===== src/rtl/ldpc_out_ctrl.sv =====
// -----------------------------------------------------------------------------
// ldpc_out_ctrl
//
// Output-phase sequencer for the LDPC decoder. Once decoding finishes, this
// block walks the output-table addresses 0..N-1 once per codeword. N is 4608
// or 6912 and is chosen by the rate that is latched at start. It collects the
// returned hard-decision bits, packs them MSB-first into bytes, and buffers
// those bytes in a small FIFO that feeds a valid/ready byte interface.
//
// An address is issued only when every bit already in flight, plus the new
// one, is sure to fit in the FIFO. A downstream stall therefore never drops
// or overwrites data.
//
// Ports
//   clk         in   1   clock
//   reset       in   1   async reset, active high
//   start       in   1   one-cycle pulse: begin output phase (IDLE only)
//   rate        in   1   code rate select, sampled on accepted start
//   busy        out  1   high in RUN and DRAIN
//   done        out  1   one-cycle pulse after the final byte handshake
//   tbl_en      out  1   address issue strobe
//   tbl_addr    out  13  bit index being issued (valid with tbl_en)
//   hd_bit      in   1   hard bit for the address issued LAT cycles earlier
//   dout        out  8   packed byte, first-issued bit in dout[7]
//   dout_valid  out  1   byte available at FIFO head
//   dout_ready  in   1   downstream accept
//   dout_last   out  1   head byte is the final byte of the codeword
// -----------------------------------------------------------------------------
module ldpc_out_ctrl #(
  parameter int LAT   = 3,
  parameter int DEPTH = 4,
  parameter int N_R0  = 4608,
  parameter int N_R1  = 6912
) (
  input  logic        clk,
  input  logic        reset,
  input  logic        start,
  input  logic        rate,
  output logic        busy,
  output logic        done,
  output logic        tbl_en,
  output logic [12:0] tbl_addr,
  input  logic        hd_bit,
  output logic [7:0]  dout,
  output logic        dout_valid,
  input  logic        dout_ready,
  output logic        dout_last
);

  localparam int AW = (DEPTH > 1) ? $clog2(DEPTH) : 1;
  localparam int CW = AW + 1;
  localparam int IW = $clog2(LAT + 1);
  localparam int OW = $clog2(8 * DEPTH + 8 + LAT) + 1;
  localparam logic [OW-1:0] OCC_MAX = OW'(8 * DEPTH);

  typedef enum logic [1:0] {
    IDLE,
    RUN,
    DRAIN,
    DONE
  } state_t;

  state_t state, state_next;

  logic [12:0]   n_bits;
  logic [12:0]   issue_cnt;
  logic [LAT-1:0] vld_sr;
  logic          bit_vld;
  logic [IW-1:0] inflight;
  logic [2:0]    pack_cnt;
  logic [6:0]    pack_reg;
  logic [9:0]    byte_idx;
  logic [9:0]    last_idx;

  logic [7:0]    mem_data [DEPTH];
  logic          mem_last [DEPTH];
  logic [AW-1:0] wr_ptr;
  logic [AW-1:0] rd_ptr;
  logic [CW-1:0] fifo_cnt;

  logic          push;
  logic          pop;
  logic          push_last;
  logic [7:0]    push_byte;
  logic [OW-1:0] occ;

  // ---------------------------------------------------------------------------
  // FSM: state register
  // ---------------------------------------------------------------------------
  always_ff @(posedge clk or posedge reset) begin
    if (reset) begin
      state <= IDLE;
    end else begin
      state <= state_next;
    end
  end

  // ---------------------------------------------------------------------------
  // FSM: next-state logic.
  // RUN stays one extra cycle after the last issue, so DRAIN is entered only
  // once issue_cnt has been seen equal to n_bits. DRAIN ends on the handshake
  // of the byte tagged last, so done follows that handshake by one cycle.
  // ---------------------------------------------------------------------------
  always_comb begin
    state_next = state;
    case (state)
      IDLE:    if (start) state_next = RUN;
      RUN:     if (issue_cnt >= n_bits) state_next = DRAIN;
      DRAIN:   if (pop && dout_last) state_next = DONE;
      DONE:    state_next = IDLE;
      default: state_next = IDLE;
    endcase
  end

  // ---------------------------------------------------------------------------
  // FSM: outputs.
  // occ counts every bit the FIFO may eventually have to hold. Each bit is
  // counted exactly once: while in flight, then in the pack register, then in
  // the FIFO. Issuing only while occ is below the FIFO capacity in bits means
  // a push can never meet a full FIFO.
  // ---------------------------------------------------------------------------
  always_comb begin
    occ    = (OW'(fifo_cnt) << 3) + OW'(pack_cnt) + OW'(inflight);
    busy   = (state == RUN) || (state == DRAIN);
    done   = (state == DONE);
    tbl_en = (state == RUN) && (issue_cnt < n_bits) && (occ < OCC_MAX);
  end

  assign tbl_addr = issue_cnt;

  // ---------------------------------------------------------------------------
  // Codeword length latch and issue counter. rate only matters on an accepted
  // start. Toggling rate later has no effect on the running codeword.
  // ---------------------------------------------------------------------------
  always_ff @(posedge clk or posedge reset) begin
    if (reset) begin
      n_bits    <= '0;
      issue_cnt <= '0;
    end else if ((state == IDLE) && start) begin
      n_bits    <= rate ? 13'(N_R1) : 13'(N_R0);
      issue_cnt <= '0;
    end else if (tbl_en) begin
      issue_cnt <= issue_cnt + 13'd1;
    end
  end

  // ---------------------------------------------------------------------------
  // Return-path alignment. tbl_en is delayed LAT cycles to mark the cycle in
  // which hd_bit belongs to a real issued address. inflight mirrors how many
  // marks are currently travelling through the delay line.
  // ---------------------------------------------------------------------------
  always_ff @(posedge clk or posedge reset) begin
    if (reset) begin
      vld_sr   <= '0;
      inflight <= '0;
    end else begin
      vld_sr[0] <= tbl_en;
      for (int i = 1; i < LAT; i++) begin
        vld_sr[i] <= vld_sr[i-1];
      end
      inflight <= inflight + IW'(tbl_en) - IW'(bit_vld);
    end
  end

  assign bit_vld = vld_sr[LAT-1];

  // ---------------------------------------------------------------------------
  // Bit packing. Only seven bits are stored. The eighth goes straight into the
  // pushed byte, and pack_cnt wraps to zero in the same cycle.
  // ---------------------------------------------------------------------------
  assign push      = bit_vld && (pack_cnt == 3'd7);
  assign push_byte = {pack_reg, hd_bit};
  assign last_idx  = n_bits[12:3] - 10'd1;
  assign push_last = (byte_idx == last_idx);

  always_ff @(posedge clk or posedge reset) begin
    if (reset) begin
      pack_reg <= '0;
      pack_cnt <= '0;
      byte_idx <= '0;
    end else begin
      if ((state == IDLE) && start) begin
        byte_idx <= '0;
      end else if (push) begin
        byte_idx <= byte_idx + 10'd1;
      end
      if (bit_vld) begin
        pack_reg <= {pack_reg[5:0], hd_bit};
        pack_cnt <= pack_cnt + 3'd1;
      end
    end
  end

  // ---------------------------------------------------------------------------
  // Byte FIFO. The last flag travels with its byte, so dout_last holds until
  // that byte is popped. A push and a pop in the same cycle leave the count
  // unchanged.
  // ---------------------------------------------------------------------------
  assign dout_valid = (fifo_cnt != '0);
  assign pop        = dout_valid && dout_ready;
  assign dout       = mem_data[rd_ptr];
  assign dout_last  = dout_valid && mem_last[rd_ptr];

  always_ff @(posedge clk or posedge reset) begin
    if (reset) begin
      for (int i = 0; i < DEPTH; i++) begin
        mem_data[i] <= '0;
        mem_last[i] <= 1'b0;
      end
      wr_ptr   <= '0;
      rd_ptr   <= '0;
      fifo_cnt <= '0;
    end else begin
      if (push) begin
        mem_data[wr_ptr] <= push_byte;
        mem_last[wr_ptr] <= push_last;
        wr_ptr           <= wr_ptr + AW'(1);
      end
      if (pop) begin
        rd_ptr <= rd_ptr + AW'(1);
      end
      case ({push, pop})
        2'b10:   fifo_cnt <= fifo_cnt + CW'(1);
        2'b01:   fifo_cnt <= fifo_cnt - CW'(1);
        default: fifo_cnt <= fifo_cnt;
      endcase
    end
  end

endmodule

===== config.mk =====
export PLATFORM = ihp-sg13g2
export DESIGN_NAME = ldpc_out_ctrl
export DESIGN_NICKNAME = d
export VERILOG_FILES = /design/src/rtl/ldpc_out_ctrl.sv
export SDC_FILE = /design/constraint.sdc
export NUM_CORES = 1
export LEC_CHECK = 0
export BUFFER_PORTS_ARGS = -buffer_cell sg13g2_buf_2
export CAP_MARGIN = 20
export CORE_ASPECT_RATIO = 1.75
export CORE_MARGIN = 20
export CORE_UTILIZATION = 30
export CTS_BUF_LIST = sg13g2_buf_16
export DETAILED_ROUTE_END_ITERATION = 8
export PLACE_DENSITY = 0.43
export REMOVE_ABC_BUFFERS = 1
export SYNTH_ARGS = -nofsm -noshare
export SYNTH_HDL_FRONTEND = slang
export SYNTH_SLANG_ARGS = --single-unit
export TNS_END_PERCENT = 5

===== constraint.sdc =====
create_clock -name clk -period 2.65 [get_ports clk]
set_clock_uncertainty 0.05 [all_clocks]
set_input_delay 0.53 -clock clk [delete_from_list [all_inputs] [get_ports clk]]
set_output_delay 0.53 -clock clk [all_outputs]
set_load 0.01 [all_outputs]

===== ihp-sg13g2_excerpts/config.mk =====
# Some lines of ihp-sg13g2/config.mk
# A value set with ?= is a default, which the design's own settings replace.
export DONT_USE_CELLS += \
sg13g2_lgcp_1 \
sg13g2_sighold \
sg13g2_slgcp_1 \
sg13g2_dfrbp_2
export IO_PLACER_V ?= Metal2
export IO_PLACER_H ?= Metal3
export CORE_MARGIN ?= 17.5
export PLACE_DENSITY ?= 0.65
export MIN_ROUTING_LAYER    ?= Metal2
export MAX_ROUTING_LAYER    ?= Metal5

===== ihp-sg13g2_excerpts/tech.lef =====
# Some lines of ihp-sg13g2/lef/sg13g2_tech.lef
LAYER Metal1
  TYPE ROUTING ;
  DIRECTION HORIZONTAL ;
  PITCH 0.42 ;
  WIDTH 0.16 ;
END Metal1
LAYER Metal2
  TYPE ROUTING ;
  DIRECTION VERTICAL ;
  PITCH 0.48 ;
  WIDTH 0.20 ;
END Metal2
LAYER Metal3
  TYPE ROUTING ;
  DIRECTION HORIZONTAL ;
  PITCH 0.42 ;
  WIDTH 0.20 ;
END Metal3
LAYER Metal4
  TYPE ROUTING ;
  DIRECTION VERTICAL ;
  PITCH 0.48 ;
  WIDTH 0.20 ;
END Metal4
LAYER Metal5
  TYPE ROUTING ;
  DIRECTION HORIZONTAL ;
  PITCH 0.42 ;
  WIDTH 0.20 ;
END Metal5
# Some lines of ihp-sg13g2/lef/sg13g2_stdcell.lef
SITE CoreSite
  CLASS CORE ;
  SIZE 0.48 BY 3.78 ;
END CoreSite

===== ihp-sg13g2_excerpts/setRC.tcl =====
# Some lines of ihp-sg13g2/setRC.tcl
# kohm/um and pF/um, for estimates until the routed wires are extracted.
set_layer_rc -layer Metal2 -resistance 2.53519E-03 -capacitance 1.69121E-04
set_layer_rc -layer Metal3 -resistance 1.54329E-03 -capacitance 1.82832E-04
set_layer_rc -layer Metal4 -resistance 6.31424E-04 -capacitance 1.66454E-04
set_layer_rc -layer Metal5 -resistance 6.84051E-04 -capacitance 8.57431E-05
set_wire_rc -signal -resistance 2.07259E-03 -capacitance 1.73072E-04
set_wire_rc -clock -resistance 2.48603E-03 -capacitance 1.44812E-04

===== ihp-sg13g2_excerpts/cells.lib =====
/* Parts of the Liberty data used for synthesis and timing (excerpt, values as in the source). It
   holds, for a selection of cell families, the type with the most total area after synthesis (run
   1). Some cells of the worst setup path after layout (run 1) are included. Some of that path's
   arcs have their delay table, in full. Where several tables fit an arc's edges, the slowest sets
   its delay; tables that set no delay on this path are left out. The other tables are samples, cut
   to their first index points. Everything else is left out. */
/* ihp-sg13g2/lib/sg13g2_stdcell_typ_1p20V_25C.lib */
library (sg13g2_stdcell_typ_1p20V_25C) {
  delay_model : table_lookup;
  capacitive_load_unit (1,pf);
  leakage_power_unit : "1pW";
  time_unit : "1ns";
  voltage_unit : "1V";
  nom_temperature : 25;
  nom_voltage : 1.2;
  operating_conditions (sg13g2_stdcell_typ_1p20V_25C) {
    process : 1;
    temperature : 25;
    voltage : 1.2;
  }
  lu_table_template (TIMING_DELAY_7x7ds1) {
    variable_1 : input_net_transition;
    variable_2 : total_output_net_capacitance;
  }
  power_lut_template (passive_POWER_7x1ds1) {
    variable_1 : input_transition_time;
  }
  cell (sg13g2_buf_2) {
    area : 9.072;
    pin (X) {
      direction : "output";
      function : "A";
      timing () {
        related_pin : "A";
        timing_sense : positive_unate;
        timing_type : combinational;
        cell_fall (TIMING_DELAY_7x7ds1) {
          index_1 ("0.0186, 0.0966, 0.174, 0.3294, 0.6408, 1.263, 2.5074");
          index_2 ("0.001, 0.0468, 0.078, 0.1296, 0.216, 0.36, 0.6");
          values ( \
            "0.0610477, 0.122568, 0.157706, 0.215185, 0.311077, 0.470558, 0.736255", \
            "0.0973287, 0.160149, 0.195372, 0.252816, 0.348678, 0.508213, 0.773823", \
            "0.121182, 0.185907, 0.221283, 0.278717, 0.374545, 0.533945, 0.799671", \
            "0.154834, 0.224317, 0.259635, 0.317004, 0.4127, 0.572011, 0.837483", \
            "0.200369, 0.278554, 0.314848, 0.371552, 0.466412, 0.625818, 0.890958", \
            "0.25536, 0.348347, 0.386094, 0.442896, 0.537948, 0.696205, 0.961124", \
            "0.323575, 0.436744, 0.478766, 0.539276, 0.635419, 0.794093, 1.05872" \
          );
        }
      }
    }
    pin (A) {
      direction : "input";
      capacitance : 0.00261926;
      rise_capacitance : 0.002663;
      fall_capacitance : 0.00257552;
    }
  }
  cell (sg13g2_dfrbpq_1) {
    area : 48.9888;
    cell_leakage_power : 510.516;
    pin (Q) {
      direction : "output";
      function : "IQ";
      timing () {
        related_pin : "CLK";
        timing_sense : non_unate;
        timing_type : rising_edge;
        cell_rise (TIMING_DELAY_7x7ds1) {
          index_1 ("0.0186, 0.0966, 0.174, 0.3294, 0.6408, 1.263, 2.5074");
          index_2 ("0.001, 0.0234, 0.039, 0.0648, 0.108, 0.18, 0.3");
          values ( \
            "0.156312, 0.221556, 0.264872, 0.336742, 0.456284, 0.655461, 0.98727", \
            "0.193883, 0.259702, 0.303134, 0.374646, 0.494267, 0.693571, 1.02603", \
            "0.219552, 0.28525, 0.328671, 0.400172, 0.519756, 0.718981, 1.05283", \
            "0.258003, 0.323679, 0.367198, 0.438686, 0.558207, 0.75734, 1.0894", \
            "0.313349, 0.378983, 0.422406, 0.494019, 0.613563, 0.812697, 1.14462", \
            "0.389671, 0.455303, 0.498808, 0.570266, 0.689911, 0.889149, 1.22102", \
            "0.492522, 0.55849, 0.601935, 0.673454, 0.793027, 0.992345, 1.32417" \
          );
        }
      }
    }
    pin (CLK) {
      direction : "input";
      capacitance : 0.00276968;
      rise_capacitance : 0.00296935;
      fall_capacitance : 0.00253673;
      internal_power () {
        rise_power (passive_POWER_7x1ds1) {
          index_1 ("0.0186, 0.0966, 0.174");
          values ( \
            "0.0110468, 0.0106605, 0.0106869" \
          );
        }
      }
    }
    pin (D) {
      direction : "input";
      capacitance : 0.00141962;
      rise_capacitance : 0.00140953;
      fall_capacitance : 0.00142972;
    }
    pin (RESET_B) {
      direction : "input";
      capacitance : 0.00508666;
      rise_capacitance : 0.00509659;
      fall_capacitance : 0.00507838;
    }
    ff (IQ,IQN) {
      clear : "RESET_B'";
      clocked_on : "CLK";
      next_state : "D";
    }
  }
  cell (sg13g2_mux2_1) {
    area : 18.144;
    cell_leakage_power : 246.339;
    pin (X) {
      direction : "output";
      function : "(!S*A0)+(S*A1)";
    }
    pin (A0) {
      direction : "input";
      capacitance : 0.00278055;
      rise_capacitance : 0.00282301;
      fall_capacitance : 0.00273808;
    }
    pin (A1) {
      direction : "input";
      capacitance : 0.00288461;
      rise_capacitance : 0.0029269;
      fall_capacitance : 0.00284232;
    }
    pin (S) {
      direction : "input";
      capacitance : 0.00505031;
      rise_capacitance : 0.00509659;
      fall_capacitance : 0.00500403;
    }
  }
  cell (sg13g2_mux4_1) {
    area : 38.1024;
    pin (X) {
      direction : "output";
      function : "(A0*(!S0*!S1))+(A1*(S0*!S1))+(A2*(!S0*S1))+(A3*(S0*S1))";
      timing () {
        related_pin : "S0";
        timing_sense : negative_unate;
        timing_type : combinational;
        when : "(A2 * !A3 * S1)";
        cell_fall (TIMING_DELAY_7x7ds1) {
          index_1 ("0.0186, 0.0966, 0.174, 0.3294, 0.6408, 1.263, 2.5074");
          index_2 ("0.001, 0.0234, 0.039, 0.0648, 0.108, 0.18, 0.3");
          values ( \
            "0.194835, 0.275779, 0.316005, 0.376246, 0.473544, 0.633285, 0.898353", \
            "0.234428, 0.315231, 0.355565, 0.416041, 0.513167, 0.672991, 0.938279", \
            "0.259685, 0.3404, 0.380296, 0.440952, 0.538142, 0.697789, 0.963171", \
            "0.296848, 0.377372, 0.417106, 0.477745, 0.574825, 0.734406, 0.999884", \
            "0.352369, 0.433161, 0.472763, 0.533236, 0.630368, 0.789764, 1.05485", \
            "0.432988, 0.514317, 0.554269, 0.61458, 0.711835, 0.871289, 1.13639", \
            "0.545097, 0.628162, 0.66899, 0.729649, 0.827378, 0.987331, 1.25271" \
          );
        }
      }
    }
    pin (A0) {
      direction : "input";
      capacitance : 0.0027824;
      rise_capacitance : 0.00282588;
      fall_capacitance : 0.00273892;
    }
    pin (A1) {
      direction : "input";
      capacitance : 0.00275974;
      rise_capacitance : 0.00280055;
      fall_capacitance : 0.00271894;
    }
    pin (A2) {
      direction : "input";
      capacitance : 0.00278105;
      rise_capacitance : 0.0028228;
      fall_capacitance : 0.0027393;
    }
    pin (A3) {
      direction : "input";
      capacitance : 0.00284281;
      rise_capacitance : 0.00288339;
      fall_capacitance : 0.00280222;
    }
    pin (S0) {
      direction : "input";
      capacitance : 0.00824878;
      rise_capacitance : 0.00983066;
      fall_capacitance : 0.0066669;
    }
    pin (S1) {
      direction : "input";
      capacitance : 0.00501805;
      rise_capacitance : 0.0050733;
      fall_capacitance : 0.0049628;
    }
  }
  cell (sg13g2_nor2_1) {
    area : 7.2576;
    cell_leakage_power : 82.9235;
    pin (Y) {
      direction : "output";
      function : "!(A+B)";
    }
    pin (A) {
      direction : "input";
      capacitance : 0.00304068;
      rise_capacitance : 0.00301218;
      fall_capacitance : 0.00306918;
    }
    pin (B) {
      direction : "input";
      capacitance : 0.00291906;
      rise_capacitance : 0.00299277;
      fall_capacitance : 0.00284534;
    }
  }
  cell (sg13g2_o21ai_1) {
    area : 9.072;
    cell_leakage_power : 126.64;
    pin (Y) {
      direction : "output";
      function : "!((A1+A2)*B1)";
    }
    pin (A1) {
      direction : "input";
      capacitance : 0.00337155;
      rise_capacitance : 0.00346418;
      fall_capacitance : 0.00327892;
    }
    pin (A2) {
      direction : "input";
      capacitance : 0.0033406;
      rise_capacitance : 0.00352754;
      fall_capacitance : 0.00315366;
    }
    pin (B1) {
      direction : "input";
      capacitance : 0.00320963;
      rise_capacitance : 0.00329962;
      fall_capacitance : 0.00311964;
    }
  }
  cell (sg13g2_xnor2_1) {
    area : 14.5152;
    cell_leakage_power : 194.767;
    pin (Y) {
      direction : "output";
      function : "!(A^B)";
    }
    pin (A) {
      direction : "input";
      capacitance : 0.00562179;
      rise_capacitance : 0.00565498;
      fall_capacitance : 0.0055886;
    }
    pin (B) {
      direction : "input";
      capacitance : 0.00508831;
      rise_capacitance : 0.00510961;
      fall_capacitance : 0.00506701;
    }
  }
}

-- Cells and area after synthesis (run 1), for the excerpt's cell types
- instances and area (library cell ; count ; area (µm²)):
    dfrbpq_1 ; 85 ; 4164.0
    mux2_1 ; 47 ; 852.8
    mux4_1 ; 9 ; 342.9
    xnor2_1 ; 17 ; 246.8
    nor2_1 ; 25 ; 181.4
    o21ai_1 ; 20 ; 181.4
    buf_2 ; 1 ; 9.1
    types not in the excerpt (28) ; 118 ; 1141.2
    all cells ; 322 ; 7119.7

-- Slew, load and delay along the final worst setup path (run 1)
Extracted parasitics: loads include the wires, and delays are computed at the effective capacitance, not at the whole load.
- kind: register to output
- clock arrival at the launching flip-flop: 0.2069 ns
- arc by arc (library cell ; pins ; transitions ; wire delay to the input (ns) ; input transition (ns) ; load (pF) ; cell delay (ns)):
    dfrbpq_1 ; CLK to Q ; rise to rise ; 0.0000 ; 0.0246 ; 0.0254 ; 0.2300
    buf_1 ; A to X ; rise to rise ; 0.0001 ; 0.1091 ; 0.1041 ; 0.3757
    mux4_1 ; S0 to X ; rise to fall ; 0.0040 ; 0.4258 ; 0.0061 ; 0.3324
    buf_2 ; A to X ; fall to fall ; 0.0001 ; 0.0547 ; 0.0140 ; 0.0954
- data arrival time: 1.2449 ns
- data required time: 2.0700 ns
- slack: 0.8251 ns

==> results of run 1 <==
## critical path, delay by kind of cell, from the launching register on
| kind | cells | cell delay, ns |
|---|---|---|
| flip-flops | 1 | 0.23 |
| buffers and inverters | 2 | 0.48 |
| multiplexers | 1 | 0.33 |
## logic make-up (layout without fill, tap and decap cells)
group,count (synthesis),count (layout),share of synthesized area (%)
muxes,56,56,16.8
buffers and inverters,28,97,2.88
DFF,85,85,58.5
xor gates and xnor gates,24,24,4.89
AOI/OAI and AO/OA,40,40,5.43
and+or+nand+nor,89,89,11.5
## cells in the final DEF (no fill, tap or decap), types with 2 or more instances in the layout
master and count:
dfrbpq_1 85, mux2_1 47, buf_2 31, nor2_1 25
inv_1 24, buf_1 23, o21ai_1 20, xnor2_1 17
buf_16 17, nand2_1 14, a21oi_1 14, nand3_1 11
mux4_1 9, xor2_1 7, nor3_1 5, or3_1 5
nand2b_1 4, and2_1 4, nand3b_1 4, and4_1 3
nand4_1 3, a21o_1 3, nor2b_1 3, inv_2 2
or4_1 2
## where the power goes
part,switching [W],internal (W),total [W]
clock network,0.000415,0.000937,0.00135
registers,0.000221,0.00225,0.00247
logic,0.000310,0.000483,0.000793
## cell type report
class                           instances  area (um^2)  area share [%]
Clock buffer                           17          771            9.31
Clock inverter                         11         59.9           0.723
Inverter                               15         85.3            1.03
Multi-Input combinational cell        209         2750            33.2
Sequential cell                        85         4160            50.3
Timing Repair Buffer                   54          448            5.41
## through the flow
stage,cell area (um^2),hold slack (ns)
6_report,8280,0.141
5_1_grt,8280,0.143
4_1_cts,8280,0.141
3_5_place_dp,7450,0.134
3_3_place_gp,7450,0.135
2_1_floorplan,7000,0.134
## final timing paths
check,startpoint,end,slack [ns],depth (start not counted)
min,vld_sr[0],vld_sr[1],0.14,0
max,rd_ptr[0],dout[0],0.83,3
max in group asynchronous,reset,mem_data[28],1.38,4
max reg2reg,pack_cnt[0],mem_last[1],1.08,5
min in group asynchronous,reset,byte_idx[9],0.61,2
min reg2reg,vld_sr[0],vld_sr[1],0.14,0
## per-layer routing
| metal | GRT usage (%) | vias up | wire length (um) |
|---|---|---|---|
| Metal5 | 0 | - | 0 |
| Metal1 | - | 1335 | - |
| Metal4 | 0 | 0 | 0 |
| Metal2 | 11.7 | 1114 | 6750 |
| Metal3 | 6.46 | 0 | 4910 |
==> flow_summary.json, run 1 <==
{
  "yosysMostFrequentCell": "dfrbpq_1",
  "clock.fmax_ghz": 0.548,
  "die_y_um": 244,
  "antenna_cells": 0,
  "rows": 53,
  "wire_per_inst_um": 29.8,
  "hold_buffers": 0,
  "nFillCells": 1439,
  "total_power_w": 0.00462,
  "clk_latency_ns": 0.21,
  "vias_per_cell": 6.26,
  "maxSlewHeadroom_pct": 83.0,
  "synth_cells": 322,
  "cp.arrival_ns": 1.24,
  "cts_resized": 0,
  "grt_pass1_wl_mm": 18.3,
  "fin_crit_sh_pct": 68.9,
  "place_ws_ns": 1.02,
  "tapcell.inserted": 0,
  "io_pins": 32,
  "max_stage_delay_ns": 0.38,
  "ys.flop_type": "dfrbpq_1",
  "largest_reg_flops": 32,
  "drc_errors": 0,
  "core_area_um2": 23300,
  "synth.distinct_cells": 35,
  "postRouteAntennaNets": 0,
  "syn-cell-area_um2": 7120,
  "wirelength_mm": 11.7,
  "globalRoute.totalOverflow": 0,
  "cts.clk_slew.worst_paths_ns": 0.02,
  "ys_ff_latch": 85,
  "first_pass_iters": 4,
  "cts_setup_buffers": 0,
  "worstSetupEndpointType": "output port",
  "grt_pass1_vias": 2702,
  "drt-initial-drc-count": 77,
  "top_register": "mem_data",
  "die-area_um2": 38100,
  "synth_common_cells": "dfrbpq_1, mux2_1, nor2_1",
  "drv_fanout": 1,
  "final_nets": 388,
  "rsz0062_at_grt": "false",
  "hold_class": "reg2reg",
  "area_growth_syn_to_layout_pct": 16.3,
  "crit_path_cell_trace": "buf_1, mux4_1, buf_2",
  "crit_required_ns": 2.07,
  "drive_above_1_share_pct": 14.1,
  "setup-violations-final": 0,
  "crit_type": "reg2out",
  "start_util_pct": 30.6,
  "grt_max_degree": 17,
  "setup_tns_ns": 0,
  "gp_congestion": 0.518,
  "fin_cells": 391,
  "hold_viol": 0,
  "cts_root_buffer": "buf_16",
  "dp.cells": 363,
  "peakVddDrop_v": 0.00759,
  "power.leakage_nw": 992,
  "cp_max_fo": 8,
  "clockBufferDepth": 2,
  "seq_area_frac_synth_pct": 58.5,
  "yosys-top-cells-area": "dfrbpq_1, mux2_1, mux4_1, xnor2_1, nor2_1",
  "crit_slowest_cell": "buf_1",
  "grt_antenna_before_repair": 0,
  "syn-mean-instance-area_um2": 22.1,
  "synth_top_cell_area_share_pct": 58.5,
  "grt_usage_pct": 4.39,
  "cts_sinks": 85,
  "cts_tree": "done",
  "crit_path_start_kind": "register",
  "violations": "fanout limit",
  "numPortBuffers": 31,
  "status": "complete, but fails checks",
  "post-dp-hpwl_mm": 8.86,
  "worst_slew_pin_slew_ns": 0.426,
  "fin_ws_ns": 0.825,
  "power_density_nw_per_um2": 558,
  "synth_warnings": 1,
  "synth.largest_area_cell": "dfrbpq_1",
  "htree_levels": 4,
  "maxSlewViolCount": 0,
  "die_x_um": 156,
  "cap_violations": 0,
  "numCtsBuffers": 17,
  "vias": 2449,
  "min_period_ns": 1.82,
  "finish.utilization_pct": 35.6
}
(Power assumes the default switching activity.)
==> run 2: changes to the inputs <==
Clock period 2.65 ns to 1.91 ns, I/O delays scaled along.
==> run 2 against run 1 <==
- the flow still finishes with violations (fanout limit)
- cell area up 0.33%
- clock power increased by 39%
- power is 39% higher
- worst hold slack improved by 0.0011 ns
- die area stayed put
- routed wire length increased by 4.6%
- count of clock-buffer cells in the layout unchanged
- first-iteration DRC count increased by 2.6%
- register-to-register slack worse by 0.61 ns
- via count up 3.5%
- critical path type unchanged
==> flow_summary.json, run 2 (synthesized netlist as in run 1, its figures left out) <==
{
  "status": "complete, but fails checks",
  "violations": "fanout limit",
  "cp_max_fo": 6,
  "final_nets": 391,
  "postRouteAntennaNets": 0,
  "worstSetupEndpointType": "output port",
  "top_register": "mem_data",
  "numCtsBuffers": 17,
  "die_y_um": 244,
  "place_ws_ns": 0.467,
  "layout_common_cells": "dfrbpq_1, mux2_1, buf_2",
  "wire_per_inst_um": 31.0,
  "fin_ws_ns": 0.243,
  "cts_sinks": 85,
  "clock.fmax_ghz": 0.600,
  "multi_input_area_um2": 2750,
  "antenna_cells": 0,
  "io_pins": 32,
  "cap_violations": 0,
  "power_frac_comb_pct": 17.0,
  "grt_usage_pct": 4.60,
  "area_growth_syn_to_layout_pct": 16.7,
  "crit_path_start_kind": "register",
  "hold_class": "reg2reg",
  "start_util_pct": 30.6,
  "layout_commonest_cell": "dfrbpq_1",
  "fin_cells": 394,
  "gp_congestion": 0.520,
  "globalRoute.totalOverflow": 0,
  "worst_slew_pin_slew_ns": 0.320,
  "vias_per_cell": 6.43,
  "grt_pass1_wl_mm": 19.1,
  "nFillCells": 1447,
  "maxSlewViolCount": 0,
  "cp.arrival_ns": 1.23,
  "cts_tree": "done",
  "grt_max_degree": 17,
  "power_density_nw_per_um2": 773,
  "clk_latency_ns": 0.22,
  "swShare_pct": 20.7,
  "die_x_um": 156,
  "crit_type": "reg2out",
  "drv_fanout": 1,
  "drive_above_1_share_pct": 14.7,
  "cts_resized": 0,
  "cts_root_buffer": "buf_16",
  "post-dp-hpwl_mm": 9.14,
  "cts_setup_buffers": 0,
  "seqCellArea_um2": 4160,
  "wirelength_mm": 12.2,
  "peakVddDrop_v": 0.0125,
  "total_power_w": 0.00642,
  "min_period_ns": 1.67,
  "seq_power_share_pct": 53.8,
  "cts.clk_slew.worst_paths_ns": 0.02,
  "largest_reg_flops": 32,
  "fin_crit_sh_pct": 87.3,
  "dp.cells": 366,
  "power.leakage_nw": 985,
  "maxSlewHeadroom_pct": 87.2,
  "tapcell.inserted": 0,
  "rows": 53,
  "grt_pass1_vias": 2781,
  "drt-initial-drc-count": 79,
  "clockBufferDepth": 2,
  "core_area_um2": 23300,
  "htree_levels": 4,
  "hold_buffers": 0,
  "power_switching_w": 0.00133,
  "numPortBuffers": 31,
  "intPower_w": 0.00509,
  "power.share.clock_pct": 29.2,
  "setup-violations-final": 0,
  "vias": 2534,
  "setup_tns_ns": 0,
  "drc_errors": 0,
  "hold_viol": 0,
  "first_pass_iters": 4,
  "crit_required_ns": 1.48,
  "finish.utilization_pct": 35.7,
  "die-area_um2": 38100,
  "grt_antenna_before_repair": 0,
  "rsz0062_at_grt": "false"
}
==> run 2: cell count changes in the layout (fill, tap and decap cells not counted) <==
cell	change
buf_2	+3
==> run 2: routing by layer <==
metal	wire [um]	track usage [%]	part of all wire [%]	vias to the layer above
Metal1	-	-	-	1346
Metal2	6990	12.2	57	1176
Metal4	52	0	0.43	0
Metal5	0	0	0	-
Metal3	5160	6.80	42	12
==> run 2: power groups by stage <==
stage / Combinational [W] / Sequential, W / Clock (W)
2_1_floorplan: 0.000778 / 0.00341 / 0
3_3_place_gp: 0.00111 / 0.00348 / 0
3_5_place_dp: 0.00110 / 0.00348 / 0
4_1_cts: 0.00111 / 0.00346 / 0.00191
5_1_grt: 0.00120 / 0.00351 / 0.00199
6_report: 0.00109 / 0.00345 / 0.00188
==> run 2: final cells by class <==
cell class              instances  area share [%]
multi-input cells             209            33.1
clock buffers                  17            9.28
repair buffers                 57            5.72
clock inverters                11           0.721
flip-flops and latches         85            50.1
inverters                      15            1.03
==> run 2: final timing paths <==
check | start | endpoint | slack, ns | cells after the start
max | pack_cnt[1] | tbl_en | 0.24 | 6
min | vld_sr[0] | vld_sr[1] | 0.14 | 0
max reg2reg | state[0] | tbl_addr[9] | 0.47 | 6
min reg2reg | vld_sr[0] | vld_sr[1] | 0.14 | 0
max in group asynchronous | reset | mem_data[16] | 0.90 | 4
min in group asynchronous | reset | state[0] | 0.44 | 2
==> run 2: stage by stage <==
stage          hold slack (ns)  instance area (um^2)
2_1_floorplan            0.134                  7000
3_3_place_gp             0.136                  7480
3_5_place_dp             0.136                  7480
4_1_cts                  0.144                  8310
5_1_grt                  0.150                  8310
6_report                 0.142                  8310
==> run 2: critical path: stages (launching register included) <==
cell and delay, ns:
dfrbpq_1 0.24, a22oi_1 0.11, nor3_1 0.20, or3_1 0.14, a21o_1 0.13, inv_2 0.09
buf_2 0.10
==> run 3: changes to the inputs <==
Settings changed: ABC_AREA set to 1.
==> run 3 against run 2 <==
- the run still ends with fanout limit unresolved
- synthesized cell count grew 43%
- die area rose by 2.2%
- area after synthesis grew 2.8%
- critical path depth up 4
- worst hold slack lost 0.00087 ns
- combinational power up 37%
- utilization rose by 0.39 points
- power increased by 8.5%
- via count is 26% higher
- largest cell class unchanged
- setup slack improved by 0.0016 ns
- largest power group unchanged
- critical path type unchanged
- sequential share of layout area fell by 1.1 points
==> flow_summary.json, run 3 <==
{
  "status": "complete, but fails checks",
  "violations": "fanout limit",
  "hold_class": "reg2reg",
  "cts_root_buffer": "buf_16",
  "fin_ws_ns": 0.245,
  "area_growth_syn_to_layout_pct": 16.1,
  "yosysMostFrequentCell": "nand2_1",
  "drv_fanout": 1,
  "swShare_pct": 25.4,
  "die-area_um2": 39000,
  "power_frac_comb_pct": 21.5,
  "cts_sinks": 85,
  "endpoint": "tbl_en",
  "intPower_w": 0.00520,
  "vias": 3202,
  "vias_per_cell": 5.96,
  "ys_ff_latch": 85,
  "grt_pass1_vias": 3276,
  "worst_slew_pin_slew_ns": 0.254,
  "wirelength_mm": 14.0,
  "ys.flop_type": "dfrbpq_1",
  "peakVddDrop_v": 0.0231,
  "die_x_um": 158,
  "power_density_nw_per_um2": 819,
  "power.share.clock_pct": 27.0,
  "die_y_um": 247,
  "first_pass_iters": 4,
  "cts_setup_buffers": 0,
  "place_ws_ns": 0.464,
  "cts_tree": "done",
  "cp_max_fo": 7,
  "synth_cells": 460,
  "crit_path_start_kind": "register",
  "synth_top_cell_area_share_pct": 56.9,
  "grt_pass1_wl_mm": 21.9,
  "rsz0062_at_grt": "false",
  "fin_crit_sh_pct": 87.2,
  "largest_reg_flops": 32,
  "crit_type": "reg2out",
  "layout_common_cells": "nand2_1, dfrbpq_1, inv_1",
  "setup-violations-final": 0,
  "numCtsBuffers": 17,
  "power.leakage_nw": 982,
  "syn-mean-instance-area_um2": 15.9,
  "crit_top_cell": "nand2_1",
  "antenna_cells": 0,
  "drc_errors": 0,
  "synth.largest_area_cell": "dfrbpq_1",
  "seqCellArea_um2": 4160,
  "numPortBuffers": 31,
  "clockBufferDepth": 2,
  "maxSlewViolCount": 0,
  "postRouteAntennaNets": 0,
  "synth_warnings": 1,
  "rr_startpoint": "tbl_addr[9]",
  "tapcell.inserted": 0,
  "clock.fmax_ghz": 0.601,
  "start_util_pct": 31.1,
  "final_nets": 534,
  "synth_common_cells": "nand2_1, dfrbpq_1, a21oi_1",
  "crit_required_ns": 1.48,
  "nFillCells": 1541,
  "drt-initial-drc-count": 109,
  "core_area_um2": 23600,
  "max_stage_delay_ns": 0.24,
  "r2r_slack_ns": 0.49,
  "crit_path_start": "tbl_addr[9]",
  "io_pins": 32,
  "cts.clk_slew.worst_paths_ns": 0.03,
  "hold_buffers": 0,
  "synth.distinct_cells": 25,
  "grt_usage_pct": 5.13,
  "cap_violations": 0,
  "hold_viol": 0,
  "r2r_cells": 12,
  "gp_congestion": 0.522,
  "yosys-top-cells-area": "dfrbpq_1, nand2_1, a21oi_1, o21ai_1, nor2_1",
  "layout_commonest_cell": "nand2_1",
  "reg2reg_to": "tbl_addr[2]",
  "maxSlewHeadroom_pct": 89.9,
  "syn-cell-area_um2": 7320,
  "top_register": "mem_data",
  "cp.arrival_ns": 1.23,
  "worstSetupEndpointType": "output port",
  "seq_power_share_pct": 51.5,
  "htree_levels": 4,
  "wire_per_inst_um": 26.0,
  "drive_above_1_share_pct": 12.3,
  "final_area_um2": 8500,
  "grt_antenna_before_repair": 0,
  "multi_input_area_um2": 2680,
  "globalRoute.totalOverflow": 0,
  "rows": 53,
  "grt_max_degree": 17,
  "clk_latency_ns": 0.21,
  "cts_resized": 0,
  "total_power_w": 0.00697,
  "post-dp-hpwl_mm": 10.9,
  "min_period_ns": 1.66,
  "power_switching_w": 0.00177,
  "crit_path_cell_trace": "nor2_1, nand2_1, nand2_1, nand2_1, nand2_1, nand2_1, nand2_1, nand3_1, inv_1, buf_2",
  "placed_cell_area_um2": 7670,
  "seq_area_frac_synth_pct": 56.9,
  "crit_slowest_cell": "dfrbpq_1"
}
run 3: changes by cell type after synthesis, moves of 5 or more:
cell     previous run  this run
nor3_1              5        13
nand2_1            14        93
mux4_1              9         0
o21ai_1            20        37
mux2_1             47         0
a21oi_1            14        53
or3_1               5         0
nor2_2              0         6
inv_1              13        49
xnor2_1            17         9
a22oi_1             1        10
nor2_1             25        43
run 3: stage by stage:
| stage | hold slack (ns) | setup TNS (ns) | util [%] | std cells |
|---|---|---|---|---|
| final | 0.141 | 0 | 36.1 | 537 |
| after global routing | 0.145 | 0 | 36.1 | 537 |
| after CTS | 0.143 | 0 | 36.1 | 537 |
| after detailed placement | 0.135 | 0 | 32.6 | 509 |
| after global placement | 0.138 | 0 | 32.6 | 509 |
| after floorplan | 0.134 | -17.11 | - | 443 |
run 3: area by class of cell:
class | count | area share (%)
Clock inverter | 11 | 0.704
Timing Repair Buffer | 66 | 6.38
Inverter | 51 | 3.31
Sequential cell | 85 | 49.0
Multi-Input combinational cell | 307 | 31.5
Clock buffer | 17 | 9.07
run 3: layer usage:
| layer | wire length (um) | GRT usage, % | part of all wire [%] |
|---|---|---|---|
| Metal3 | 5790 | 7.71 | 41 |
| Metal2 | 8080 | 13.3 | 58 |
| Metal4 | 88 | 0 | 0.63 |
| Metal5 | 3 | 0 | 0.021 |
run 3: cells by family after synthesis:
| kind of cell | synth area share [%] |
|---|---|
| flops | 56.9 |
| buf+inv | 6.47 |
| simple gates | 21.4 |
| compound gates | 12.8 |
| xor+xnor | 2.38 |
run 3: power by group through the flow:
stage	sequential, W	combinational (W)	clock (W)
floorplan	0.00359	0.000939	0
global placement	0.00361	0.00152	0
detailed placement	0.00361	0.00154	0
CTS	0.00360	0.00154	0.00191
global route	0.00365	0.00172	0.00199
finish	0.00359	0.00149	0.00188
run 3: worst min path at each step:
| stage | from | slack, ns | end | cells past startpoint |
|---|---|---|---|---|
| after floorplan | vld_sr[0] | 0.13 | vld_sr[1] | 0 |
| after CTS | vld_sr[1] | 0.14 | vld_sr[2] | 0 |
| final | vld_sr[1] | 0.14 | vld_sr[2] | 0 |
| after detailed placement | vld_sr[1] | 0.14 | vld_sr[2] | 0 |
| after global placement | vld_sr[1] | 0.14 | vld_sr[2] | 0 |
| after global routing | vld_sr[1] | 0.15 | vld_sr[2] | 0 |
run 3: critical path, delay by kind of cell (launching register included):
family        cells  cell delay, ns
simple gates      8            0.56
flops             1            0.24
buf+inv           2            0.22
